## src/rtl/button_conditioner.sv

```systemverilog
// Button conditioner: per-button 2-flop synchronizer, debounce counter and press pulse
// for the elevator controller's in-car and hall button inputs.
module button_conditioner #(
  parameter int N_IN            = 6,
  parameter int N_OUT           = 10,
  parameter int DEBOUNCE_CYCLES = 250000,
  parameter int CNT_W           = $clog2(DEBOUNCE_CYCLES + 1)
) (
  input  logic             clk,
  input  logic             rst,
  input  logic [N_IN-1:0]  raw_in,
  input  logic [N_OUT-1:0] raw_out,
  output logic [N_IN-1:0]  level_in,
  output logic [N_OUT-1:0] level_out,
  output logic [N_IN-1:0]  press_in,
  output logic [N_OUT-1:0] press_out,
  output logic             any_press
);

  localparam int N = N_IN + N_OUT;
  localparam logic [CNT_W-1:0] CNT_LAST = CNT_W'(DEBOUNCE_CYCLES - 1);
  localparam logic STABLE0 = 1'b0;
  localparam logic STABLE1 = 1'b1;

  logic [N-1:0]            raw_all;
  logic [N-1:0]            sync_p0;
  logic [N-1:0]            sync_p1;
  logic [N-1:0]            state;
  logic [N-1:0]            state_nxt;
  logic [N-1:0][CNT_W-1:0] cnt;
  logic [N-1:0][CNT_W-1:0] cnt_nxt;
  logic [N-1:0]            press;
  logic [N-1:0]            press_nxt;
  logic                    any_nxt;

  // Channels 0..N_IN-1 are in-car buttons, the rest are hall buttons.
  assign raw_all = {raw_out, raw_in};

  // Stage p0 -> p1: two-flop synchronizer; only sync_p1 feeds the debouncer
  always_ff @(posedge clk or negedge rst) begin
    if (!rst) begin
      sync_p0 <= '0;
      sync_p1 <= '0;
    end else begin
      sync_p0 <= raw_all;
      sync_p1 <= sync_p0;
    end
  end

  // Stage p1 -> debounced state: registers for state, counters, pulses
  always_ff @(posedge clk or negedge rst) begin
    if (!rst) begin
      state     <= {N{STABLE0}};
      cnt       <= '0;
      press     <= '0;
      any_press <= 1'b0;
    end else begin
      state     <= state_nxt;
      cnt       <= cnt_nxt;
      press     <= press_nxt;
      any_press <= any_nxt;
    end
  end

  // Any return of the synchronized input to the accepted level restarts the count.
  always_comb begin
    state_nxt = state;
    cnt_nxt   = '0;
    for (int i = 0; i < N; i++) begin
      if (sync_p1[i] != state[i]) begin
        if (cnt[i] == CNT_LAST) begin
          state_nxt[i] = ~state[i];
        end else begin
          cnt_nxt[i] = cnt[i] + CNT_W'(1);
        end
      end
    end
  end

  // Pulses are derived from the next state so they align with the level change.
  always_comb begin
    press_nxt = '0;
    for (int i = 0; i < N; i++) begin
      press_nxt[i] = (state[i] == STABLE0) && (state_nxt[i] == STABLE1);
    end
    any_nxt = |press_nxt;
  end

  assign level_in  = state[N_IN-1:0];
  assign level_out = state[N-1:N_IN];
  assign press_in  = press[N_IN-1:0];
  assign press_out = press[N-1:N_IN];

endmodule

```

## config.mk

```make
export PLATFORM = ihp-sg13g2
export DESIGN_NAME = button_conditioner
export DESIGN_NICKNAME = d
export VERILOG_FILES = /design/src/rtl/button_conditioner.sv
export SDC_FILE = /design/constraint.sdc
export NUM_CORES = 1
export LEC_CHECK = 0
export BUFFER_PORTS_ARGS = -buffer_cell sg13g2_buf_4
export CORE_ASPECT_RATIO = 0.75
export CORE_UTILIZATION = 40
export DETAILED_ROUTE_END_ITERATION = 12
export MAX_ROUTING_LAYER = Metal4
export SLEW_MARGIN = 10
export SYNTH_ARGS = -nofsm -noshare
export SYNTH_HDL_FRONTEND = slang
export SYNTH_SLANG_ARGS = --single-unit
```

## constraint.sdc

```tcl
create_clock -name clk -period 2.3 [get_ports clk]
set_input_delay 0.115 -clock clk [delete_from_list [all_inputs] [get_ports clk]]
set_output_delay 0.115 -clock clk [all_outputs]
set_load 0.02 [all_outputs]
```

==> After elaboration in Yosys (flattened, before gate mapping) <==
Index checks and enable logic that the tools add are counted.
{ "op_classes": {"eq_ne": 32, "n_mux": 64, "n_addsub": 16, "bitwise": 16, "n_reduce_logical": 17} }
{ "ops": {"columns": ["op", "count"], "rows": [
  ["2-to-1 mux 18 bit", 32],
  ["adder 18 x 1 -> 18 bit (second input constant)", 16],
  ["equality test 18 bit (second input constant)", 16],
  ["2-to-1 mux 1 bit", 32],
  ["logical AND 1 bit", 16],
  ["!= test 1 bit", 16],
  ["inverter 1 bit", 16],
  ["OR reduction 16 bit", 1]
]} }
{ "totals": {"out_inout_bits": 33, "inputBits": 18, "ff_bits": 353, "word_cells": 166} }

==> Logic depth before layout (Yosys ltp) <==
Gate-level depths: netlist of run 1.
{ "logic_depth": {"depth_word": 5, "mapped_depth": 8, "ltp_nobuf": 5} }

==> Worst setup path before layout of run 1 <==
Ideal clock, no wire load.
{ "synth_timing": {"kind": "flip-flop to flip-flop", "startpoint": "register cnt[54] (netlist name)", "endpoint": "register cnt[71] (netlist name)", "t_arrival_ns": 1.105, "t_required_ns": 2.175, "path_buffers": 2, "setup_ns": 0.125, "period_less_slack_ns": 1.230, "path_stages_with_launch": 8, "slack_ns": 1.070, "path_cell_list": "dfrbpq_1 -> nand4_1 -> buf_2 -> nor4_2 -> nand3_1 -> buf_2 -> or3_1 -> a21oi_1"} }
{ "synth_rtl": {"columns": ["item", "line", "text"], "rows": [
  ["start: declaration", "30", "logic [N-1:0][CNT_W-1:0] cnt;"],
  ["start signal: assignment", "59", "cnt <= cnt_nxt;"]
]} }

==> flow_metrics.py, run 1 <==
metrics = {
    "status": {
        "outcome": "complete, no violations",
    },
    "detailed_routing": {
        "drtPass1Iterations": 4,
        "vias": 10900,
        "avgViaCountPerCell": 6.26,
        "ant_nets": 0,
        "wl_per_cell_um": 24.2,
        "drc": 0,
        "drtIter0Drc": 405,
        "wirelength_um": 42100,
    },
    "sta": {
        "relSlewSlack_pct": 80.6,
        "finalSetupTns_ns": 0,
        "fin_crit_sh_pct": 69.6,
        "min_period_ns": 1.60,
        "clock_skew_ns": 0.00439,
        "tightestPinTransition_ns": 0.487,
        "hold_violations": 0,
        "clock.fmax_mhz": 625,
        "drv_fanout": 0,
        "rsz0062_at_grt": "false",
        "setup_viol": 0,
        "drv_slew": 0,
    },
    "setup_path": {
        "endpoint_kind": "flop",
        "r2r_slack_ns": 0.70,
        "crit_fanout": 8,
        "cp.arrival_ns": 1.74,
        "crit_path_start_kind": "flop",
        "crit_type": "flop to flop",
        "crit_required_ns": 2.44,
    },
    "logic_synthesis": {
        "yosys_warnings": 1,
        "synth_simple_gate_area_share_pct": 23.8,
        "synth.largest_area_cell": "dfrbpq_1",
        "synth_cell_types": 29,
        "synthTopCellsByArea": "dfrbpq_1 58%, nor2_1 7.8%, xor2_1 6.9%",
        "synth_comb_area_leader": "simple AND/OR/NAND/NOR gates",
        "syn_area_um2": 30000,
        "syn_inst": 1637,
        "ys.flop_type": "dfrbpq_1",
        "ys_ff_latch": 353,
        "synth.area.mux_share_pct": 0.604,
        "ys_seq_area_share_pct": 57.6,
        "syn_nets": 1655,
        "yosys.area_share.xor_xnor_pct": 13.6,
        "syn_area_per_cell_um2": 18.4,
        "synth-compound-area-share_pct": 0.556,
        "synth_top_cell_area_share_pct": 57.6,
    },
    "cells_and_area": {
        "fillCellCount": 4221,
        "nets": 1757,
        "drive_gt1_share_pct": 7.06,
        "syn2layout_area_growth_pct": 11.5,
        "diodes": 0,
        "fin_area_um2": 33500,
    },
    "clock_tree": {
        "cts_tree": "built",
        "cts_made_buffers": 54,
        "root_buffer": "buf_16",
        "cts_buffer_depth": 3,
        "cts_resized": 0,
        "h-tree-depth": 3,
        "clk_pin_slew_ns": 0.02,
        "clock_latency_ns": 0.27,
        "cts_sinks": 353,
    },
    "floorplanning": {
        "tap_cells": 0,
        "start_util_pct": 40.6,
        "design.core.area_um2": 74000,
        "die-area_um2": 95700,
        "pin_count": 51,
        "fp.dieW_um": 351,
        "placement_rows": 62,
        "fp.dieH_um": 272,
    },
    "grt": {
        "grt_pass1_wl_um": 70800,
        "gr-total-overflow": 0,
        "grtUsagemetal2_pct": 13.0,
        "grtUsagemetal3_pct": 10.7,
        "antenna_found_initial": 0,
        "grt_busiest_layer": "Metal2",
        "grt_use_total_pct": 8.11,
        "grt_pass1_vias": 11900,
        "use_metal4_pct": 0,
        "grt_max_degree": 9,
    },
    "placement": {
        "port_buffers": 50,
        "place_area_um2": 30600,
        "post-dp-hpwl_um": 30400,
        "place_congestion": 0.595,
    },
    "power_and_ir_drop": {
        "power.leakage_nw": 2730,
        "powerDensity_nw_per_um2": 423,
        "ir_drop_v": 0.00545,
        "power_mw": 14.2,
    },
    "flow_run": {
        "drv_cap": 0,
    },
    "worst_hold_path": {
        "hold_class": "primary input to asynchronous set/reset pin",
    },
}
## repair_timing
action	4_1_cts	5_1_grt
hold buffers	16	0
hold endpoints to repair	16	0
setup buffers	0	0
## area by class of cell
cell class / instances / area [um2] / share of cell area [%]
Clock buffer: 58 / 2630 / 7.86
Clock inverter: 1 / 5.44 / 0.0163
Inverter: 68 / 370 / 1.11
Sequential cell: 353 / 17300 / 51.6
Timing Repair Buffer: 146 / 1600 / 4.77
Multi-Input combinational cell: 1116 / 11600 / 34.6
## synth_stat cells, types with 14 or more instances
| cell | n |
|---|---|
| dfrbpq_1 | 353 |
| and4_1 | 32 |
| nand4_1 | 78 |
| xnor2_1 | 139 |
| xor2_1 | 143 |
| nor4_1 | 63 |
| nor2_1 | 324 |
| buf_1 | 91 |
| nand2b_1 | 14 |
| nor2b_1 | 18 |
| nor3_1 | 41 |
| and2_1 | 17 |
| nand2_1 | 100 |
| inv_1 | 68 |
| nand3_1 | 80 |
## layout by cell type (no fill, tap or decap), drive strengths merged, types with 10 or more instances in the layout
| cell | synthesis | routed |
|---|---|---|
| nand2b | 14 | 14 |
| and2 | 17 | 17 |
| inv | 68 | 69 |
| xor2 | 143 | 143 |
| mux2 | 10 | 10 |
| dfrbpq | 353 | 353 |
| o21ai | 11 | 11 |
| nand4 | 78 | 78 |
| nor2 | 324 | 324 |
| nor4 | 69 | 69 |
| nand2 | 100 | 100 |
| and4 | 32 | 32 |
| dlygate4sd3 | 0 | 16 |
| nor2b | 18 | 18 |
| nand3 | 80 | 80 |
| xnor2 | 139 | 139 |
| nor3 | 42 | 42 |
| buf | 100 | 188 |
## where the power goes
part | internal [mW] | switching, mW
clock network | 3.66 | 1.78
registers | 8.40 | 0.0555
logic | 0.0958 | 0.160
## logic make-up (layout without fill, tap and decap cells)
| group | count (synthesis) | after routing |
|---|---|---|
| simple gates | 806 | 806 |
| flops | 353 | 353 |
| xor+xnor | 282 | 282 |
| buf+inv | 168 | 273 |
| compound gates | 18 | 18 |
| mux | 10 | 10 |
## registers in the layout, indices dropped and copies added (netlist names)
name       count
state         16
any_press      1
sync_p1       16
sync_p0       16
press         16
cnt          288
## through the flow
step | hold slack (ns) | setup WS [ns] | std cells | util [%]
floorplan | 0.147 | 1.07 | 1637 | -
global placement | 0.184 | 0.590 | 1667 | 41.3
detailed placement | 0.184 | 0.646 | 1667 | 41.3
CTS | 0.00794 | 0.635 | 1742 | 45.2
global route | 0.00406 | 0.506 | 1742 | 45.2
finish | 0.0518 | 0.700 | 1742 | 45.2
## final timing paths
path,from,to,cells after the start
max in group asynchronous,rst,cnt[224]$_DFF_PN0_,5
max,cnt[54]$_DFF_PN0_,cnt[71]$_DFF_PN0_,5
min,rst,cnt[261]$_DFF_PN0_,1
max reg2reg,cnt[54]$_DFF_PN0_,cnt[71]$_DFF_PN0_,5
min reg2reg,sync_p0[10]$_DFF_PN0_,sync_p1[10]$_DFF_PN0_,0
min in group clk,sync_p0[10]$_DFF_PN0_,sync_p1[10]$_DFF_PN0_,0
## routing by layer
| layer | wire length [um] | vias up |
|---|---|---|
| Metal1 | - | 5895 |
| Metal2 | 21400 | 4944 |
| Metal3 | 20500 | 65 |
| Metal4 | 189 | 0 |
| Metal5 | 0 | - |
## worst max-delay path, stage by stage (launching register included)
cell and delay, ns:
dfrbpq_1 0.22, nand4_1 0.30, nor4_2 0.39, nand3_1 0.30
or3_1 0.19, a21oi_1 0.07
Note: power is estimated with default switching activity, not from simulation.
==> run 2, diff against run 1 <==
==> constraint.sdc (replaced) <==
create_clock -name clk -period 1.52 [get_ports clk]
set_input_delay 0.076 -clock clk [delete_from_list [all_inputs] [get_ports clk]]
set_output_delay 0.076 -clock clk [all_outputs]
set_load 0.02 [all_outputs]
==> flow_metrics.py, run 2 (same netlist as run 1, synthesis figures left out) <==
metrics = {
    "placement": {
        "place_area_um2": 30800,
        "port_buffers": 50,
        "place_congestion": 0.599,
        "post-dp-hpwl_um": 30700,
        "dp_cells": 1696,
    },
    "clock_tree": {
        "clk_pin_slew_ns": 0.02,
        "root_buffer": "buf_16",
        "cts_sinks": 353,
        "cts_tree": "built",
        "h-tree-depth": 3,
        "cts_buffer_depth": 3,
        "clock_latency_ns": 0.28,
        "cts_made_buffers": 54,
    },
    "cells_and_area": {
        "fillCellCount": 4205,
        "mostFrequentLayoutCells": "353 x dfrbpq_1, 324 x nor2_1, 143 x xor2_1, 139 x xnor2_1",
        "diodes": 0,
        "drive_gt1_share_pct": 7.22,
        "nets": 1788,
        "largest-register": "cnt",
        "fin_area_um2": 33800,
        "largest_reg_flops": 288,
        "fin_cells": 1773,
        "final_common_cell": "dfrbpq_1",
        "syn2layout_area_growth_pct": 12.4,
    },
    "sta": {
        "hold_violations": 0,
        "rsz0062_at_grt": "false",
        "fin_crit_sh_pct": 86.7,
        "drv_fanout": 0,
        "setup_viol": 0,
        "relSlewSlack_pct": 85.9,
        "tightestPinTransition_ns": 0.354,
        "clock_skew_ns": 0.00432,
        "min_period_ns": 1.32,
        "clock.fmax_mhz": 759,
        "finalSetupTns_ns": 0,
        "drv_slew": 0,
    },
    "setup_path": {
        "crit_path_start_kind": "flop",
        "crit_required_ns": 1.67,
        "critPathMaxStageDelay_ns": 0.25,
        "crit_fanout": 6,
        "slowest_stage": "nor3_1",
        "r2r_slack_ns": 0.20,
        "crit_type": "flop to flop",
        "reg2reg_depth": 6,
        "reg2reg_from": "cnt[252]$_DFF_PN0_",
        "crit_top_cell": "nand4_1",
        "cp_cell_sequence": "nand4_1 -> buf_1 -> nor3_1 -> nand4_1 -> xor2_1 -> nor2_1",
        "r2r_end": "cnt[263]$_DFF_PN0_",
        "endpoint_kind": "flop",
        "cp.arrival_ns": 1.47,
    },
    "power_and_ir_drop": {
        "power.leakage_nw": 2710,
        "ir_drop_v": 0.00929,
        "powerDensity_nw_per_um2": 636,
        "power_mw": 21.5,
    },
    "floorplanning": {
        "design.core.area_um2": 74000,
        "tap_cells": 0,
        "fp.dieH_um": 272,
        "pin_count": 51,
        "die-area_um2": 95700,
        "placement_rows": 62,
        "fp.dieW_um": 351,
        "start_util_pct": 40.6,
    },
    "detailed_routing": {
        "avgViaCountPerCell": 6.20,
        "drtPass1Iterations": 4,
        "vias": 11000,
        "drtIter0Drc": 478,
        "wirelength_um": 42200,
        "wl_per_cell_um": 23.8,
        "ant_nets": 0,
        "drc": 0,
    },
    "status": {
        "outcome": "complete, no violations",
    },
    "grt": {
        "grt_max_degree": 9,
        "grt_use_total_pct": 8.01,
        "gr-total-overflow": 0,
        "grt_pass1_wl_um": 69900,
        "grt_pass1_vias": 11600,
        "antenna_found_initial": 0,
    },
    "flow_run": {
        "drv_cap": 0,
    },
    "worst_hold_path": {
        "hold_class": "primary input to asynchronous set/reset pin",
    },
}
-- run 2: where the power goes --
part / total [mW] / internal (mW) / switching, mW
Clock: 8.28 / 5.54 / 2.73
Sequential: 12.8 / 12.7 / 0.0842
Combinational: 0.399 / 0.153 / 0.246
Total: 21.5 / 18.4 / 3.06
-- run 2: cell type report --
type                    count  area (um2)  area share, %
clock buffers              58        2630           7.79
flip-flops and latches    353       17300           51.2
inverters                  68         370           1.10
multi-input cells        1116       11600           34.4
repair buffers            177        1860           5.50
clock inverters             1        5.44         0.0161
-- run 2: timing repair --
item | in CTS | in global routing
endpoints found under the setup margin | 0 | 3
hold buffers | 16 | 0
setup buffers | 0 | 2
resized for setup | 0 | 2
endpoints found under the hold margin | 16 | 0
-- run 2: per-stage QoR --
| step | hold WS (ns) | utilization [%] | setup slack, ns |
|---|---|---|---|
| finish | 0.141 | 45.6 | 0.203 |
| global route | 0.111 | 45.6 | 0.0395 |
| CTS | 0.0986 | 45.6 | 0.0224 |
| detailed placement | 0.168 | 41.7 | 0.0361 |
| global placement | 0.168 | 41.7 | 0.0593 |
| floorplan | 0.108 | - | 0.290 |
-- run 2: how the worst max path moves through the flow --
stage	start	endpoint	slack, ns	depth (start not counted)
floorplan	cnt[54]$_DFF_PN0_	cnt[71]$_DFF_PN0_	0.29	7
global placement	cnt[162]$_DFF_PN0_	any_press$_DFF_PN0_	0.06	6
detailed placement	cnt[162]$_DFF_PN0_	any_press$_DFF_PN0_	0.04	6
CTS	cnt[162]$_DFF_PN0_	any_press$_DFF_PN0_	0.02	6
global route	cnt[253]$_DFF_PN0_	cnt[269]$_DFF_PN0_	0.04	5
finish	cnt[252]$_DFF_PN0_	cnt[263]$_DFF_PN0_	0.20	6
-- run 2: worst max-delay path, delay by kind of cell, from the launching register on --
family                    cells  cell delay [ns]
and+or+nand+nor               4             0.71
DFF                           1             0.24
buffers and inverters         1             0.12
xor gates and xnor gates      1             0.13
-- run 2: per-layer routing --
| layer | up-vias | part of all wire (%) | global-route usage [%] | wire length, um |
|---|---|---|---|---|
| Metal5 | - | 0 | - | 0 |
| Metal4 | 0 | 0.93 | 0 | 393 |
| Metal3 | 80 | 49 | 10.4 | 20600 |
| Metal2 | 4973 | 50 | 13.0 | 21200 |
| Metal1 | 5948 | - | - | - |
